File: src/rtl/fp_pkg.sv
// Shared types and helpers for the IEEE-754 add/subtract unit.
package fp_pkg;

   localparam int unsigned W          = 32;
   localparam int unsigned BIAS       = 127;
   localparam int unsigned QNAN_MAX_W = 128;

   typedef enum logic [2:0] {
      S_IDLE,
      S_ALIGN,
      S_ADD,
      S_NORM,
      S_ROUND,
      S_DONE
   } fp_state_e;

   typedef enum logic [2:0] {
      C_ZERO,
      C_SUB,
      C_NORM,
      C_INF,
      C_QNAN,
      C_SNAN
   } fp_class_e;

   // Width-independent classification from the exponent/fraction summary bits
   function automatic fp_class_e fp_classify(input logic exp_zero,
                                             input logic exp_ones,
                                             input logic frac_zero,
                                             input logic frac_msb);
      fp_class_e c;
      c = C_NORM;
      if (exp_zero) begin
         c = frac_zero ? C_ZERO : C_SUB;
      end else if (exp_ones) begin
         if (frac_zero) c = C_INF;
         else           c = frac_msb ? C_QNAN : C_SNAN;
      end
      return c;
   endfunction

   // Canonical quiet NaN {0, 1..1, 1, 0..0}, right-aligned in a wide word
   function automatic logic [QNAN_MAX_W-1:0] qnan(input int unsigned exp_w,
                                                  input int unsigned man_w);
      logic [QNAN_MAX_W-1:0] q;
      q = (((QNAN_MAX_W'(1) << exp_w) - QNAN_MAX_W'(1)) << man_w)
          | (QNAN_MAX_W'(1) << (man_w - 1));
      return q;
   endfunction

endpackage

File: src/rtl/fp_lzc.sv
// Combinational leading-zero counter; an all-zero input reports WIDTH.
module fp_lzc #(
   parameter  int unsigned WIDTH = 27,
   localparam int unsigned CNT_W = $clog2(WIDTH + 1)
) (
   input  logic [WIDTH-1:0] value,
   output logic [CNT_W-1:0] lz_c
);

   // Scan upward so the highest set bit determines the count
   always_comb begin
      lz_c = CNT_W'(WIDTH);
      for (int i = 0; i < WIDTH; i++) begin
         if (value[i]) lz_c = CNT_W'(WIDTH - 1 - i);
      end
   end

endmodule

File: src/rtl/fp_addsub_pipe.sv
// IEEE-754 add/subtract, RNE, fixed 4-cycle latency, one operation in flight.
// Build option FP_DENORM_EN: gradual underflow; otherwise subnormals flush to zero.
module fp_addsub_pipe
   import fp_pkg::*;
#(
   parameter int unsigned EXP_W = 8,
   parameter int unsigned MAN_W = 23
) (
   input  logic                 clk,
   input  logic                 rst,
   input  logic                 in_valid,
   output logic                 in_ready,
   input  logic [EXP_W+MAN_W:0] a,
   input  logic [EXP_W+MAN_W:0] b,
   input  logic                 op,
   output logic                 out_valid,
   input  logic                 out_ready,
   output logic [EXP_W+MAN_W:0] result,
   output logic                 zero,
   output logic                 overflow,
   output logic                 underflow,
   output logic                 inexact,
   output logic                 invalid
);

   localparam int unsigned WORD_W = 1 + EXP_W + MAN_W;
   localparam int unsigned SIG_W  = MAN_W + 4;   // hidden, fraction, G, R, S
   localparam int unsigned IEXP_W = EXP_W + 2;   // headroom for carry and rounding
   localparam int unsigned MNT_W  = MAN_W + 2;
   localparam int unsigned LZ_W   = $clog2(SIG_W + 1);
   localparam int unsigned SH_MAX = MAN_W + 3;

   localparam logic [IEXP_W-1:0] EXP_ONE  = IEXP_W'(1);
   localparam logic [IEXP_W-1:0] EXP_ONES = IEXP_W'({EXP_W{1'b1}});
   localparam logic [IEXP_W-1:0] SH_SAT   = IEXP_W'(SH_MAX);
   localparam logic [WORD_W-1:0] QNAN_W   = WORD_W'(qnan(EXP_W, MAN_W));

   // ---------------------------------------------------------------- control
   fp_state_e state, state_nx;
   logic      in_ready_nx, out_valid_nx;

   always_comb begin
      state_nx     = state;
      in_ready_nx  = 1'b0;
      out_valid_nx = 1'b0;
      case (state)
         S_IDLE:  if (in_valid) state_nx = S_ALIGN;
         S_ALIGN: state_nx = S_ADD;
         S_ADD:   state_nx = S_NORM;
         S_NORM:  state_nx = S_ROUND;
         S_ROUND: state_nx = S_DONE;
         S_DONE:  if (out_ready) state_nx = S_IDLE;
         default: state_nx = S_IDLE;
      endcase
      in_ready_nx  = (state_nx == S_IDLE);
      out_valid_nx = (state_nx == S_DONE);
   end

   always_ff @(posedge clk) begin
      if (rst) begin
         state     <= S_IDLE;
         in_ready  <= 1'b1;
         out_valid <= 1'b0;
      end else begin
         state     <= state_nx;
         in_ready  <= in_ready_nx;
         out_valid <= out_valid_nx;
      end
   end

   // ---------------------------------------------------------------- datapath
   logic [WORD_W-1:0] a_r, b_r;
   logic              op_r;

   logic              sa, sb;
   logic [EXP_W-1:0]  ea, eb;
   logic [MAN_W-1:0]  fa, fb;
   fp_class_e         ca, cb;
   logic [SIG_W-1:0]  siga, sigb, sig_big, sig_small, sig_small_sh;
   logic [IEXP_W-1:0] ea_eff, eb_eff, exp_big, exp_small, exp_diff, shamt;
   logic              a_big, lost;
   logic              spec, spec_inv;
   logic [WORD_W-1:0] spec_res;

   // Unpack, classify, resolve specials and align the smaller operand
   always_comb begin
      sa = a_r[WORD_W-1];
      sb = b_r[WORD_W-1] ^ op_r;
      ea = a_r[WORD_W-2 -: EXP_W];
      eb = b_r[WORD_W-2 -: EXP_W];
      fa = a_r[MAN_W-1:0];
      fb = b_r[MAN_W-1:0];
      ca = fp_classify(ea == '0, ea == '1, fa == '0, fa[MAN_W-1]);
      cb = fp_classify(eb == '0, eb == '1, fb == '0, fb[MAN_W-1]);
`ifdef FP_DENORM_EN
      siga = {ca == C_NORM, fa, 3'b000};
      sigb = {cb == C_NORM, fb, 3'b000};
`else
      siga = (ca == C_SUB) ? '0 : {ca == C_NORM, fa, 3'b000};
      sigb = (cb == C_SUB) ? '0 : {cb == C_NORM, fb, 3'b000};
`endif
      ea_eff = (ea == '0) ? EXP_ONE : IEXP_W'(ea);
      eb_eff = (eb == '0) ? EXP_ONE : IEXP_W'(eb);

      a_big     = {ea_eff, siga} >= {eb_eff, sigb};
      sig_big   = a_big ? siga   : sigb;
      sig_small = a_big ? sigb   : siga;
      exp_big   = a_big ? ea_eff : eb_eff;
      exp_small = a_big ? eb_eff : ea_eff;
      exp_diff  = exp_big - exp_small;
      shamt     = (exp_diff > SH_SAT) ? SH_SAT : exp_diff;

      lost         = |(sig_small & ~({SIG_W{1'b1}} << shamt));
      sig_small_sh = sig_small >> shamt;
      sig_small_sh[0] = sig_small_sh[0] | lost;

      spec     = 1'b0;
      spec_inv = 1'b0;
      spec_res = '0;
      if (ca == C_QNAN || ca == C_SNAN || cb == C_QNAN || cb == C_SNAN) begin
         spec     = 1'b1;
         spec_res = QNAN_W;
         spec_inv = (ca == C_SNAN) || (cb == C_SNAN);
      end else if (ca == C_INF && cb == C_INF && sa != sb) begin
         spec     = 1'b1;
         spec_res = QNAN_W;
         spec_inv = 1'b1;
      end else if (ca == C_INF) begin
         spec     = 1'b1;
         spec_res = {sa, {EXP_W{1'b1}}, {MAN_W{1'b0}}};
      end else if (cb == C_INF) begin
         spec     = 1'b1;
         spec_res = {sb, {EXP_W{1'b1}}, {MAN_W{1'b0}}};
      end
   end

   logic [SIG_W-1:0]  sig_x_r, sig_y_r;
   logic [IEXP_W-1:0] exp_r;
   logic              sign_r, sub_r;
   logic              spec_r, spec_inv_r;
   logic [WORD_W-1:0] spec_res_r;
   logic [SIG_W:0]    sum_r;

   // Normalisation: carry-out shifts right, otherwise left by the clamped lz count
   logic [LZ_W-1:0]   lz;
   logic [IEXP_W-1:0] lz_ext, exp_m1, lsh, nexp;
   logic [SIG_W-1:0]  nsig;

   fp_lzc #(.WIDTH(SIG_W)) u_lzc (
      .value (sum_r[SIG_W-1:0]),
      .lz_c  (lz)
   );

   always_comb begin
      lz_ext = IEXP_W'(lz);
      exp_m1 = exp_r - EXP_ONE;
      lsh    = '0;
      nsig   = '0;
      nexp   = exp_r;
      if (sum_r[SIG_W]) begin
         nsig = {sum_r[SIG_W:2], sum_r[1] | sum_r[0]};
         nexp = exp_r + EXP_ONE;
      end else begin
         lsh  = (lz_ext > exp_m1) ? exp_m1 : lz_ext;
         nsig = sum_r[SIG_W-1:0] << lsh;
         nexp = exp_r - lsh;
      end
   end

   logic [SIG_W-1:0]  nsig_r;
   logic [IEXP_W-1:0] nexp_r;
   logic              nzero_r;

   always_ff @(posedge clk) begin
      if (state == S_IDLE && in_valid) begin
         a_r  <= a;
         b_r  <= b;
         op_r <= op;
      end
      if (state == S_ALIGN) begin
         sig_x_r    <= sig_big;
         sig_y_r    <= sig_small_sh;
         exp_r      <= exp_big;
         sign_r     <= a_big ? sa : sb;
         sub_r      <= sa ^ sb;
         spec_r     <= spec;
         spec_inv_r <= spec_inv;
         spec_res_r <= spec_res;
      end
      if (state == S_ADD) begin
         sum_r <= sub_r ? ({1'b0, sig_x_r} - {1'b0, sig_y_r})
                        : ({1'b0, sig_x_r} + {1'b0, sig_y_r});
      end
      if (state == S_NORM) begin
         nsig_r  <= nsig;
         nexp_r  <= nexp;
         nzero_r <= (sum_r == '0);
      end
   end

   // Round to nearest even and assemble the final word and flags
   logic              g, r, s, rnd_up, tiny, inex;
   logic [MNT_W-1:0]  mant;
   logic [MAN_W:0]    mant_fin;
   logic [IEXP_W-1:0] rexp;
   logic [EXP_W-1:0]  exp_field;
   logic [WORD_W-1:0] res_nx;
   logic              ovf_nx, unf_nx, inex_nx, inv_nx;

   always_comb begin
      g        = nsig_r[2];
      r        = nsig_r[1];
      s        = nsig_r[0];
      inex     = g | r | s;
      rnd_up   = g & (r | s | nsig_r[3]);
      mant     = {1'b0, nsig_r[SIG_W-1:3]} + MNT_W'(rnd_up);
      mant_fin = mant[MAN_W+1] ? mant[MAN_W+1:1] : mant[MAN_W:0];
      rexp     = mant[MAN_W+1] ? (nexp_r + EXP_ONE) : nexp_r;
      exp_field = mant_fin[MAN_W] ? rexp[EXP_W-1:0] : '0;
      tiny     = !nsig_r[SIG_W-1] && !nzero_r;

      res_nx  = '0;
      ovf_nx  = 1'b0;
      unf_nx  = 1'b0;
      inex_nx = 1'b0;
      inv_nx  = 1'b0;
      if (spec_r) begin
         res_nx = spec_res_r;
         inv_nx = spec_inv_r;
      end else if (nzero_r) begin
         res_nx = {sub_r ? 1'b0 : sign_r, {(WORD_W-1){1'b0}}};
      end else if (rexp >= EXP_ONES) begin
         res_nx  = {sign_r, {EXP_W{1'b1}}, {MAN_W{1'b0}}};
         ovf_nx  = 1'b1;
         inex_nx = 1'b1;
      end else if (tiny) begin
`ifdef FP_DENORM_EN
         res_nx  = {sign_r, exp_field, mant_fin[MAN_W-1:0]};
         inex_nx = inex;
         unf_nx  = inex;
`else
         res_nx  = {sign_r, {(WORD_W-1){1'b0}}};
         inex_nx = 1'b1;
         unf_nx  = 1'b1;
`endif
      end else begin
         res_nx  = {sign_r, exp_field, mant_fin[MAN_W-1:0]};
         inex_nx = inex;
      end
   end

   always_ff @(posedge clk) begin
      if (rst) begin
         result    <= '0;
         zero      <= 1'b0;
         overflow  <= 1'b0;
         underflow <= 1'b0;
         inexact   <= 1'b0;
         invalid   <= 1'b0;
      end else if (state == S_ROUND) begin
         result    <= res_nx;
         zero      <= (res_nx[WORD_W-2:0] == '0);
         overflow  <= ovf_nx;
         underflow <= unf_nx;
         inexact   <= inex_nx;
         invalid   <= inv_nx;
      end
   end

endmodule

File: config.mk
export PLATFORM = ihp-sg13g2
export DESIGN_NAME = fp_addsub_pipe
export DESIGN_NICKNAME = d
export VERILOG_FILES = /design/src/rtl/fp_pkg.sv /design/src/rtl/fp_lzc.sv /design/src/rtl/fp_addsub_pipe.sv
export SDC_FILE = /design/constraint.sdc
export NUM_CORES = 1
export LEC_CHECK = 0
export BUFFER_PORTS_ARGS = -buffer_cell sg13g2_buf_4
export CAP_MARGIN = 30
export CORE_ASPECT_RATIO = 1.25
export CORE_MARGIN = 20
export CORE_UTILIZATION = 25
export CTS_CLUSTER_DIAMETER = 100
export CTS_CLUSTER_SIZE = 4
export DETAILED_ROUTE_END_ITERATION = 8
export PLACE_DENSITY = 0.46
export SYNTH_ARGS = -nofsm -noshare
export SYNTH_HDL_FRONTEND = slang
export SYNTH_SLANG_ARGS = --single-unit
export TNS_END_PERCENT = 100
File: constraint.sdc
create_clock -name clk -period 3.7 [get_ports clk]
set_input_delay 0.185 -clock clk [delete_from_list [all_inputs] [get_ports clk]]
set_output_delay 0.185 -clock clk [all_outputs]
set_load 0.02 [all_outputs]
* Yosys cells after proc, flatten, opt, wreduce, memory -nomap -nowiden
Cells that the tools add are included.
Word-level totals: flip-flop bits (word level) 273, bits in latches 0, bits in writable memories 0, bits in read-only memories 0, output and inout bits 39, logic and storage cells 171, memories 0
Operators by class: $add $sub $neg 8, multiply operators 0, div/mod/pow operators 0, order comparisons 4, equal/unequal tests 19, shift-type cells 3, muxes and demuxes 79, bitwise operators 11, reductions and logical operators 21
Operator list (count):
- 32-bit 2-to-1 mux | 4
- 27-bit 2-to-1 mux | 4
- 5-bit 2-to-1 mux | 16
- 31-bit 2-to-1 mux | 2
- 23-bit zero test | 2
- 10-bit 2-to-1 mux | 4
- 8-bit 2-to-1 mux | 5
- 35-bit greater-or-equal comparator | 1
- 4-bit 2-to-1 mux | 8
- 31-bit zero test | 1
- 27-bit by 27-bit adder with 28-bit output | 1
- 28-bit zero test | 1
- 28-bit 2-to-1 mux | 1
- 27-bit by 27-bit subtractor with 28-bit output | 1
- 27-bit bitwise AND | 1
- 27-bit inverter | 1
- 27-bit OR reduction | 1
- 27-bit by 10-bit left shift with 27-bit output | 1
- 27-bit by 10-bit left shift with 27-bit output, first input constant | 1
- 27-bit by 10-bit right shift with 27-bit output | 1
- 26-bit 2-to-1 mux | 1
- 24-bit by 1-bit adder with 25-bit output | 1
- 24-bit 2-to-1 mux | 1
- 3-bit 2-to-1 mux | 8
- 25 further kinds | 77

* Depth between registers and ports, before layout
Gate-level depths: netlist of run 1.
depth in word-level cells 31, mapped depth 29

* By module
From an unflattened synthesis of run 1, not the netlist that was laid out.
Unflattened totals: cells, all modules 2526, area total of the unflattened synthesis 35508.4 sq um
Modules (own cells, without submodules):
- fp_addsub_pipe | instances 1, cells an instance 2468, area an instance 34965.9 sq um
- fp_lzc | instances 1, cells an instance 58, area an instance 542.5 sq um

* Least setup slack after synthesis of run 1
OpenSTA, ideal clock, no wires.
kind reg-to-reg, start register a_r[6], end register sig_y_r[10], setup time 0.121 ns, data arrival time 3.157 ns, slack 0.422 ns, stages on the path, launching flop included 29, buffers on the path 10, path through dfrbpq_1 > buf_4 > nor4_1 > and4_1 > buf_2 > a21o_2 > buf_8 > buf_8 > nand2_2 > a221oi_1 > nand3_1 > a221oi_1 > buf_2 > o21ai_1 > buf_4 > a21o_1 > buf_4 > and4_1 > or4_1 > buf_4 > a221oi_1 > buf_4 > buf_8 > mux2_2 > mux2_1 > mux2_1 > mux2_1 > a221oi_1 > inv_1
On the way: longest elaborated chain between the ends 12, elaborated cells between the ends (all ways) 16, classes of those cells add/sub: 1; order compare: 2; eq/ne: 2; shift: 1; mux: 9; reduce/logical: 1
RTL lines:
- from (decl) | line fp_addsub_pipe.sv:72 | logic [WORD_W-1:0] a_r, b_r;
- from (signal assigned) | line fp_addsub_pipe.sv:176 | a_r <= a;
- 23-bit zero test | line fp_addsub_pipe.sv:93 | ca = fp_classify(ea == '0, ea == '1, fa == '0, fa[MAN_W-1]);
- 3-bit 2-to-1 mux | line fp_pkg.sv:36 | if (frac_zero) c = C_INF;
- 3-bit 2-to-1 mux | line fp_pkg.sv:35 | end else if (exp_ones) begin
- 3-bit 2-to-1 mux | line fp_pkg.sv:33 | if (exp_zero) begin
- 3-bit by 1-bit equality test with 1-bit output / 3-bit by 2-bit equality test with 1-bit output (equally long branches) | line fp_addsub_pipe.sv:99 | siga = (ca == C_SUB) ? '0 : {ca == C_NORM, fa, 3'b000};
- 27-bit 2-to-1 mux * | line fp_addsub_pipe.sv:99
- 35-bit greater-or-equal comparator | line fp_addsub_pipe.sv:105 | a_big = {ea_eff, siga} >= {eb_eff, sigb};
- 8-bit 2-to-1 mux, on equally long branches | line fp_addsub_pipe.sv:108, fp_addsub_pipe.sv:109
- 8-bit by 8-bit subtractor with 9-bit output | line fp_addsub_pipe.sv:110 | exp_diff = exp_big - exp_small;
- 10-bit by 5-bit > comparator with 1-bit output | line fp_addsub_pipe.sv:111 | shamt = (exp_diff > SH_SAT) ? SH_SAT : exp_diff;
- 10-bit 2-to-1 mux | line fp_addsub_pipe.sv:111
- 27-bit by 10-bit right shift with 27-bit output * | line fp_addsub_pipe.sv:114 | sig_small_sh = sig_small >> shamt;
- to (signal assigned) | line fp_addsub_pipe.sv:182 | sig_y_r <= sig_small_sh;
- to (decl) | line fp_addsub_pipe.sv:137 | logic [SIG_W-1:0] sig_x_r, sig_y_r;
Mark *: on every way between the ends. The rest lies on a longest branch, timed or not. A chain may end at the register's enable or synchronous reset.

* Worst setup path in the final report of run 1
start register b_r[25], end register sig_y_r[3]
On the way: longest elaborated chain between the ends 11, elaborated cells between the ends (all ways) 16, classes of those cells add/sub: 1; order compare: 2; eq/ne: 3; shift: 1; mux: 8; reduce/logical: 1
RTL lines:
- from (decl) | line fp_addsub_pipe.sv:72
- from (signal assigned) | line fp_addsub_pipe.sv:177 | b_r <= b;
- 8-bit equality test | line fp_addsub_pipe.sv:94 | cb = fp_classify(eb == '0, eb == '1, fb == '0, fb[MAN_W-1]);
- 3-bit 2-to-1 mux | line fp_pkg.sv:35
- 3-bit 2-to-1 mux | line fp_pkg.sv:33
- 3-bit by 1-bit equality test with 1-bit output / 3-bit by 2-bit equality test with 1-bit output (equally long branches) | line fp_addsub_pipe.sv:100 | sigb = (cb == C_SUB) ? '0 : {cb == C_NORM, fb, 3'b000};
- 27-bit 2-to-1 mux | line fp_addsub_pipe.sv:100
- 35-bit greater-or-equal comparator | line fp_addsub_pipe.sv:105
- 8-bit 2-to-1 mux, on equally long branches | line fp_addsub_pipe.sv:108, fp_addsub_pipe.sv:109
- 8-bit by 8-bit subtractor with 9-bit output | line fp_addsub_pipe.sv:110
- 10-bit by 5-bit > comparator with 1-bit output | line fp_addsub_pipe.sv:111
- 10-bit 2-to-1 mux | line fp_addsub_pipe.sv:111
- 27-bit by 10-bit right shift with 27-bit output * | line fp_addsub_pipe.sv:114
Marked as above.

==> results of run 1 <==
==> through the flow <==
stage	util (%)	TNS, ps	hold slack [ps]
global route	31.5	-2790	5.73
CTS	30.7	-3.39	1.00
finish	31.5	-6.46	86.4
floorplan	-	0	261
global placement	27.4	-119	278
detailed placement	27.4	-262	284
==> layout make-up <==
class | count | area, µm² | area share [%]
Clock buffer | 81 | 3670 | 8.52
Clock inverter | 1 | 7.26 | 0.0168
Inverter | 97 | 528 | 1.22
Multi-Input combinational cell | 1781 | 19700 | 45.6
Sequential cell | 238 | 11700 | 27.0
Tie cell | 238 | 1730 | 4.00
Timing Repair Buffer | 566 | 5870 | 13.6
==> flip-flops by register name, indices dropped and copies added (netlist names), 3 cells and up <==
register / cells
a_r: 32
b_r: 32
result: 32
sum_r: 28
nsig_r: 27
sig_y_r: 27
sig_x_r: 24
nexp_r: 10
exp_r: 8
spec_res_r: 3
state: 3
==> repair_timing <==
action                                 CTS  global route
setup endpoints to repair               15            39
endpoints found under the hold margin   49            20
resized for setup                        3            64
hold buffers                            48            18
pin swaps                                3            43
gates cloned                             0             0
setup buffers                            1            57
==> where the power goes <==
part	internal [mW]	switching, mW	total (mW)
Sequential	4.48	0.592	5.07
Combinational	3.60	4.51	8.12
Clock	3.17	1.13	4.30
Total	11.2	6.23	17.5
==> cells in the mapped netlist <==
| cell | instances |
|---|---|
| o21ai_1 | 262 |
| nand2_1 | 255 |
| dfrbpq_1 | 238 |
| buf_1 | 233 |
| nor2_1 | 184 |
| mux2_1 | 179 |
| a21oi_1 | 158 |
| inv_1 | 97 |
| xnor2_1 | 96 |
| nor3_1 | 71 |
| a22oi_1 | 70 |
| nand3_1 | 62 |
| and2_1 | 61 |
| buf_2 | 61 |
| a221oi_1 | 45 |
| nand2b_1 | 45 |
| a21o_1 | 43 |
| nor4_1 | 38 |
| buf_4 | 37 |
| xor2_1 | 29 |
| or2_1 | 27 |
| nor2b_1 | 26 |
| mux4_1 | 22 |
| nand4_1 | 20 |
| and3_1 | 13 |
| nor4_2 | 12 |
| or3_1 | 12 |
| buf_8 | 9 |
| or4_1 | 9 |
| and4_1 | 8 |
| nand3b_1 | 8 |
| mux2_2 | 7 |
| nand2_2 | 7 |
| a21oi_2 | 5 |
| nor3_2 | 5 |
| a21o_2 | 1 |
| and3_2 | 1 |
| tiehi | 1 |
==> routing by layer <==
layer	wire [µm]	part of all wire [%]	GRT usage, %
Metal2	48000	54	17.2
Metal3	36200	41	9.86
Metal4	4930	5.5	0.336
Metal5	4	0.0045	0
==> cells by family after synthesis <==
kind of cell	synth area share [%]
compound gates	16.9
xor+xnor	5.24
buf+inv	10.2
flops	33.7
mux	12.2
other cells	0.0209
simple gates	21.8
==> worst max-delay path by stage <==
| stage | end | slack (ps) | depth (start not counted) |
|---|---|---|---|
| 6_report | sig_y_r[3] | -6 | 28 |
| 5_1_grt | sig_y_r[5] | -230 | 23 |
| 4_1_cts | sig_y_r[0] | -3 | 20 |
| 3_5_place_dp | sig_y_r[0] | -70 | 21 |
| 3_3_place_gp | sig_y_r[0] | -60 | 21 |
| 2_1_floorplan | sig_y_r[10] | 420 | 28 |
==> flow_summary_export.csv, run 1 <==
group,metric,value,unit
grt,grt_use_total,6.68,%
sta,fin_crit_sh,100,%
drt,drtPass1Iterations,5,
worst_hold_path,hold_path_startpoint,"b[26]",
layout,final_area,0.0431,mm²
place,place_inst,2796,
drt,postRouteAntennaNets,0,
layout,mostFrequentLayoutCells,"buf_1 (330), o21ai_1 (262), nand2_1 (249)",
synthesis,synth_top_area_cell,"dfrbpq_1",
pwr,max-vdd-ir-drop,9.21,mV
synthesis,syn-mean-instance-area,14.1,µm²
clock_tree,cts_tree,"done",
pwr,power,17.5,mW
layout,nets,3068,
place,portBuffers,107,
worst_hold_path,whs_endpoint,"b_r[26]",
die,start_util,25.3,%
die,fp.dieW,373,µm
pwr,power.leakage,6130,nW
grt,grt_max_degree,17,
critical_path,critPathMaxFanout,6,
grt,overflow,0,
run,cap_violations,0,
die,tapCellCount,0,
critical_path,crit_arrival,3930,ps
sta,finalSetupViolCount,1,
synthesis,synth_warnings,1,
clock_tree,clockBufferDepth,3,
synthesis,netlist_area,0.0347,mm²
synthesis,yosysSeqAreaShare,33.7,%
clock_tree,htree_levels,4,
critical_path,rr_worst_depth,28,
drt,wirelength,89200,µm
die,io_pins,108,
synthesis,synthTopCellsByArea,"dfrbpq_1 (34%), mux2_1 (9.4%), o21ai_1 (6.9%)",
critical_path,crit_family,"buffers and inverters",
sta,fmax,270,MHz
die,num_rows,109,
layout,fillCellCount,9131,
grt,grt_pass1_vias,18000,
clock_tree,clkLatencyLatePin,360,ps
run_status,status,"finished with violations",
place,place.gp.congestion,0.497,
critical_path,timing.rr.end,"sig_y_r[3]",
place,post-dp-hpwl,73900,µm
drt,vias_per_cell,6.25,
sta,slew_violations,0,
critical_path,r2r-start,"b_r[25]",
synthesis,synth_cell_type_count,38,
grt,grt_pass1_wl,131000,µm
critical_path,regToRegSetupSlack,-6,ps
critical_path,path_common_cell,"buf_1",
clock_tree,clk_pin_slew_worst_paths,20,ps
place,placed_cell_area,0.0376,mm²
critical_path,crit_path_end_kind,"flop",
die,die_h,456,µm
clock_tree,clock-sinks,238,
drt,drc,0,
critical_path,cp_slowest_cell,"a221oi_1",
pwr,p_per_area,405,mW/mm²
synthesis,synth_seq_cells,238,
layout,mostFrequentLayoutCell,"buf_1",
synthesis,synth_cells,2457,
worst_hold_path,hold_class,"input pin to flop",
sta,finalHoldViolations,0,
run_status,violations,"max-fanout violations, negative setup slack",
critical_path,cpPeakStageDelay,220,ps
critical_path,start_kind,"flop",
worst_hold_path,holdPathStages,2,
place,place_ws,-68.5,ps
drt,drtIter0Drc,1003,
critical_path,critPathKind,"flop to flop",
sta,fanout_violations,1,
sta,skew,71.1,ps
sta,final.min_clock_period,3710,ps
grt,antenna_found_initial,0,
critical_path,cp.required,3930,ps
clock_tree,cts_root_buf,"buf_16",
critical_path,critPathLaunch,"b_r[25]",
sta,worst-slew-pin-transition,580,ps
die,die_area,0.170,mm²
drt,vias,18800,
layout,area_growth,24.5,%
die,coreArea,0.137,mm²
layout,final_cells,3002,
synthesis,synth_top_area_share,33.7,%
critical_path,crit_buf_inv,10,
clock_tree,cts_inserted_buffers,77,
sta,timing.final.ws_setup,-6.46,ps
drt,wl_per_cell,29.7,µm
layout,layout-drive-gt1-share,10.9,%
sta,rsz0062_at_grt,"true",
sta,slew_headroom,76.9,%
layout,diodes,0,
(Power assumes the default switching activity.)
==> run 2: changes to the inputs <==
Settings changed: CORE_ASPECT_RATIO 1.25 to default.
==> run 2 against run 1 <==
The flow finishes with violations (max-fanout violations). Clock power hardly changed. Sequential share of layout area is 0.62 points higher. Final cell count is 2.6% lower. Clock skew is 45 ps lower.
==> flow_summary_export.csv, run 2 (same netlist as run 1, synthesis figures left out) <==
group,metric,value,unit
run_status,status,"finished with violations",
run_status,violations,"max-fanout violations",
sta,hold_ws,59.9,ps
pwr,power.leakage,6130,nW
layout,largestRegisters,"a_r: 32 flops, b_r: 32 flops, result: 32 flops",
critical_path,critPathMaxFanout,8,
pwr,power,17.5,mW
drt,vias,18000,
sta,fmax,275,MHz
pwr,p_clk_share,24.7,%
layout,layout-drive-gt1-share,11.5,%
critical_path,crit_arrival,3820,ps
clock_tree,cts_tree,"done",
sta,fin_crit_sh,98.3,%
layout,mostFrequentLayoutCells,"buf_1 (305), o21ai_1 (262), nand2_1 (249)",
clock_tree,cts_root_buf,"buf_16",
sta,skew,26.5,ps
sta,slew_headroom,76.0,%
grt,overflow,0,
drt,wl_per_cell,30.1,µm
clock_tree,clockBufferDepth,3,
pwr,swShare,35.8,%
layout,area_growth,21.7,%
sta,timing.final.ws_setup,64.4,ps
pwr,power_frac_seq,29.0,%
clock_tree,cts_inserted_buffers,78,
pwr,internal_power,11.2,mW
die,tapCellCount,0,
sta,finalSetupViolCount,0,
critical_path,start_kind,"flop",
die,die_h,412,µm
place,placed_cell_area,0.0375,mm²
grt,grt_max_degree,17,
critical_path,critPathKind,"flop to flop",
drt,wl_metal2,43700,µm
die,die_area,0.170,mm²
sta,finalHoldViolations,0,
place,post-dp-hpwl,73000,µm
grt,antenna_found_initial,0,
drt,metal4WireLength,3580,µm
die,num_rows,97,
place,place.gp.congestion,0.507,
clock_tree,clk_pin_slew_worst_paths,20,ps
die,fp.dieW,412,µm
pwr,p_per_area,416,mW/mm²
sta,fanout_violations,1,
sta,worst-slew-pin-transition,602,ps
pwr,share_comb_of_total_power,46.4,%
drt,wirelength,88000,µm
drt,drtIter0Drc,1060,
die,start_util,25.4,%
drt,drc,0,
layout,diodes,0,
pwr,max-vdd-ir-drop,7.66,mV
drt,drtPass1Iterations,4,
layout,fillCellCount,9139,
grt,grt_pass1_vias,18400,
drt,metal3_length,40700,µm
layout,final_area,0.0422,mm²
pwr,power_switching,6.28,mW
layout,nets,2986,
critical_path,cp.required,3890,ps
clock_tree,clock-sinks,238,
clock_tree,htree_levels,4,
grt,grt_use_total,6.64,%
worst_hold_path,hold_class,"input pin to flop",
drt,postRouteAntennaNets,0,
clock_tree,clkLatencyLatePin,340,ps
layout,mostFrequentLayoutCell,"buf_1",
sta,slew_violations,0,
grt,grt_pass1_wl,132000,µm
die,io_pins,108,
sta,final.min_clock_period,3640,ps
place,place_ws,-157,ps
drt,vias_per_cell,6.17,
sta,rsz0062_at_grt,"true",
place,portBuffers,107,
run,cap_violations,0,
die,coreArea,0.136,mm²
critical_path,crit_path_end_kind,"flop",
[run 2: cell types whose count changed in the layout (fill, tap and decap cells not counted), moves of 3 or more]
cell,change
inv_1,+4
buf_1,-25
buf_4,+4
nor3_2,+5
nor3_1,-5
buf_2,-11
mux2_2,+5
nor2_2,+3
nor2_1,-3
dlygate4sd3_1,-50
mux2_1,-5
[run 2: power by group through the flow]
| stage | registers [mW] | logic [mW] | clock network [mW] |
|---|---|---|---|
| 6_report | 5.08 | 8.13 | 4.33 |
| 5_1_grt | 5.17 | 8.93 | 4.52 |
| 4_1_cts | 5.08 | 7.89 | 4.38 |
| 3_5_place_dp | 5.10 | 7.85 | 0 |
| 3_3_place_gp | 5.08 | 7.80 | 0 |
| 2_1_floorplan | 4.62 | 6.28 | 0 |
[run 2: through the flow]
stage / utilization (%) / std cells / TNS, ps
finish: 30.9 / 2923 / 0
global route: 30.9 / 2923 / -2960
detailed placement: 27.5 / 2783 / -1690
CTS: 30.4 / 2891 / 0
global placement: 27.5 / 2783 / -1380
floorplan: - / 2694 / 0
[run 2: path summary, 6_finish.rpt]
kind / start / to / slack (ps) / cells past startpoint
worst max-delay path: b_r[7] / sig_y_r[0] / 60 / 25
worst min-delay path: b[6] / b_r[6] / 60 / 2
worst max register to register: b_r[7] / sig_y_r[0] / 60 / 25
worst min register to register: nsig_r[0] / nsig_r[0] / 280 / 2
[run 2: layout make-up]
class                   instances  area, µm²  share of cell area [%]
clock buffers                  81       3670                    8.72
clock inverters                 5       29.0                  0.0689
inverters                      97        528                    1.25
multi-input cells            1781      19700                    46.8
flip-flops and latches        238      11700                    27.7
tie cells                     238       1730                    4.10
repair buffers                483       4800                    11.4
[run 2: critical path, cell delays in order, from the launching register on]
cell	delay, ps
dfrbpq_2	210
nor4_2	210
nand4_1	230
o21ai_1	160
buf_2	150
buf_2	130
a221oi_1	110
nor2_1	90
nand4_1	140
nor4_2	200
o21ai_1	110
buf_4	110
a21o_1	130
and2_2	100
a221oi_1	210
buf_1	120
a221oi_1	100
buf_8	120
buf_16	80
buf_8	70
mux2_2	150
mux4_1	210
nor2_2	50
a221oi_1	90
and4_1	170
a22oi_1	50
[run 2: repair_timing]
action | in CTS | in global routing
endpoints found under the hold margin | 18 | 1
pin swaps | 6 | 40
gates cloned | 0 | 0
setup buffers | 7 | 31
resized for setup | 6 | 75
setup endpoints to repair | 27 | 41
hold buffers | 15 | 1
[run 2: routing by layer]
| metal | vias to the layer above | part of all wire [%] | track usage [%] |
|---|---|---|---|
| Metal2 | 8211 | 50 | 15.5 |
| Metal4 | 2 | 4.1 | 0.262 |
| Metal3 | 488 | 46 | 11.2 |
| Metal1 | 9325 | - | - |
| Metal5 | - | 0.010 | 0 |
==> run 3: changes to the inputs <==
Settings changed: CORE_ASPECT_RATIO from default to 0.75, CTS_BUF_LIST from default to sg13g2_buf_16.
==> run 3 against run 2 <==
The run still ends with max-fanout violations unresolved. Worst hold slack better by 5.5 ps. Utilization is 0.99 points higher. Total power is 2.4% higher. Register-to-register slack worse by 30 ps. First-iteration DRC count is 19% lower. Clock power hardly changed. Global-route usage is 0.25 points higher. Maximum frequency is 0.95% lower. Final cell count is 3.7% higher. Sequential power hardly changed.
==> flow_summary_export.csv, run 3 (same netlist as run 1, synthesis figures left out) <==
group,metric,value,unit
critical_path,rr_worst_depth,22,
clock_tree,cts_tree,"done",
drt,metal4WireLength,1950,µm
layout,area_growth,25.6,%
sta,rsz0062_at_grt,"true",
drt,vias_per_cell,6.06,
critical_path,critPathMaxFanout,8,
die,fp.dieW,470,µm
grt,overflow,0,
die,tapCellCount,0,
sta,fanout_violations,1,
drt,routed.top_layer,"Metal5",
critical_path,timing.rr.end,"sig_y_r[11]",
critical_path,cp_slowest_cell,"nor3_1",
worst_hold_path,whs_endpoint,"b_r[26]",
layout,final_cells,3030,
clock_tree,clk_pin_slew_worst_paths,20,ps
layout,regArea,0.0117,mm²
critical_path,cp.required,3900,ps
sta,slew_violations,0,
critical_path,crit_family,"simple AND/OR/NAND/NOR gates",
place,portBuffers,107,
clock_tree,clock-sinks,238,
critical_path,regToRegSetupSlack,30,ps
pwr,p_per_area,412,mW/mm²
sta,finalHoldViolations,0,
pwr,max-vdd-ir-drop,8.74,mV
sta,skew,17.5,ps
drt,metal3_length,46900,µm
sta,fmax,272,MHz
clock_tree,htree_levels,4,
run,cap_violations,0,
pwr,power.leakage,6060,nW
sta,slew_headroom,79.2,%
place,place.gp.congestion,0.491,
critical_path,critPathKind,"flop to flop",
layout,mostFrequentLayoutCell,"buf_1",
sta,final.setup.tns,0,ps
layout,largestRegisters,"a_r: 32 flops, b_r: 32 flops, result: 32 flops",
critical_path,crit_buf_inv,5,
critical_path,crit_chain,"buf_1 > buf_2 > xor2_1 > nor3_1 > nand3_1 > nor2_1 > nand4_1 > nor4_2 > o21ai_1 > buf_2 > a21o_1 > and4_1 > or4_1 > a221oi_1 > buf_8 > buf_1 > mux2_1 > mux2_2 > mux2_1 > mux2_1 > nor3_2 > a21o_1",
drt,wl_per_cell,30.6,µm
drt,postRouteAntennaNets,0,
clock_tree,clockBufferDepth,3,
drt,wl_metal2,43500,µm
clock_tree,cts_root_buf,"buf_16",
drt,drc,0,
grt,grt_max_degree,17,
layout,mostFrequentLayoutCells,"buf_1 (344), o21ai_1 (262), nand2_1 (248)",
critical_path,crit_path_end_kind,"flop",
drt,vias,18400,
die,coreArea,0.136,mm²
die,die_area,0.170,mm²
layout,diodes,0,
drt,drtIter0Drc,863,
layout,fillCellCount,9109,
die,io_pins,108,
clock_tree,cts_inserted_buffers,77,
place,place_inst,2825,
critical_path,cpPeakStageDelay,220,ps
grt,antenna_found_initial,0,
die,num_rows,84,
grt,grt_pass1_vias,19100,
sta,finalSetupViolCount,0,
worst_hold_path,hold_path_startpoint,"b[26]",
grt,grt_use_total,6.89,%
grt,grt_pass1_wl,137000,µm
critical_path,crit_arrival,3870,ps
die,die_h,362,µm
worst_hold_path,hold_class,"input pin to flop",
critical_path,path_common_cell,"mux2_1",
critical_path,r2r-start,"a_r[25]",
die,start_util,25.4,%
layout,nets,3096,
sta,worst-slew-pin-transition,522,ps
critical_path,start_kind,"flop",
run_status,status,"finished with violations",
drt,drtPass1Iterations,5,
drt,wirelength,92600,µm
worst_hold_path,holdPathStages,2,
layout,multi_input_area,0.0197,mm²
clock_tree,clkLatencyLatePin,330,ps
layout,layout-drive-gt1-share,11.8,%
run_status,violations,"max-fanout violations",
sta,fin_crit_sh,99.2,%
place,placed_cell_area,0.0378,mm²
layout,final_area,0.0435,mm²
layout,fin_util,31.9,%
sta,final.min_clock_period,3670,ps
sta,hold_ws,65.4,ps
place,post-dp-hpwl,75600,µm
## run 3: layer usage
metal / vias up / GRT usage (%)
Metal5: - / 0.0869
Metal4: 20 / 0.0587
Metal3: 367 / 12.9
Metal2: 8437 / 14.6
Metal1: 9543 / -
## run 3: worst max-delay path by stage
| stage | cells past startpoint | startpoint | end | slack (ps) |
|---|---|---|---|---|
| finish | 22 | a_r[25] | sig_y_r[11] | 30 |
| global route | 26 | b_r[6] | sig_y_r[1] | -120 |
| CTS | 23 | a_r[23] | sig_y_r[6] | 5 |
| detailed placement | 24 | a_r[1] | sig_y_r[25] | -50 |
| global placement | 23 | b_r[20] | sig_y_r[25] | -40 |
| floorplan | 28 | a_r[6] | sig_y_r[10] | 420 |
## run 3: final cells by class
type | count | share of cell area (%)
multi-input cells | 1781 | 45.4
clock buffers | 81 | 8.44
inverters | 97 | 1.22
flip-flops and latches | 238 | 26.8
repair buffers | 594 | 14.2
clock inverters | 1 | 0.0167
tie cells | 238 | 3.97
## run 3: what timing repair did
item | in CTS | in global routing
setup endpoints to repair | 9 | 38
pin swaps | 3 | 51
hold endpoints to repair | 51 | 13
gates resized for setup | 2 | 89
setup buffers | 2 | 61
hold buffers | 49 | 13
## run 3: stage by stage
stage | worst slack (ps) | power (mW)
6_report | 29.6 | 17.9
5_1_grt | -119 | 18.9
4_1_cts | 5.17 | 17.6
3_5_place_dp | -45.9 | 13.1
3_3_place_gp | -40.5 | 13.0
2_1_floorplan | 422 | 10.9
## run 3: power breakdown
group,switching [mW],internal [mW]
Sequential,0.606,4.48
Combinational,4.76,3.76
Clock,1.17,3.17
Total,6.54,11.4
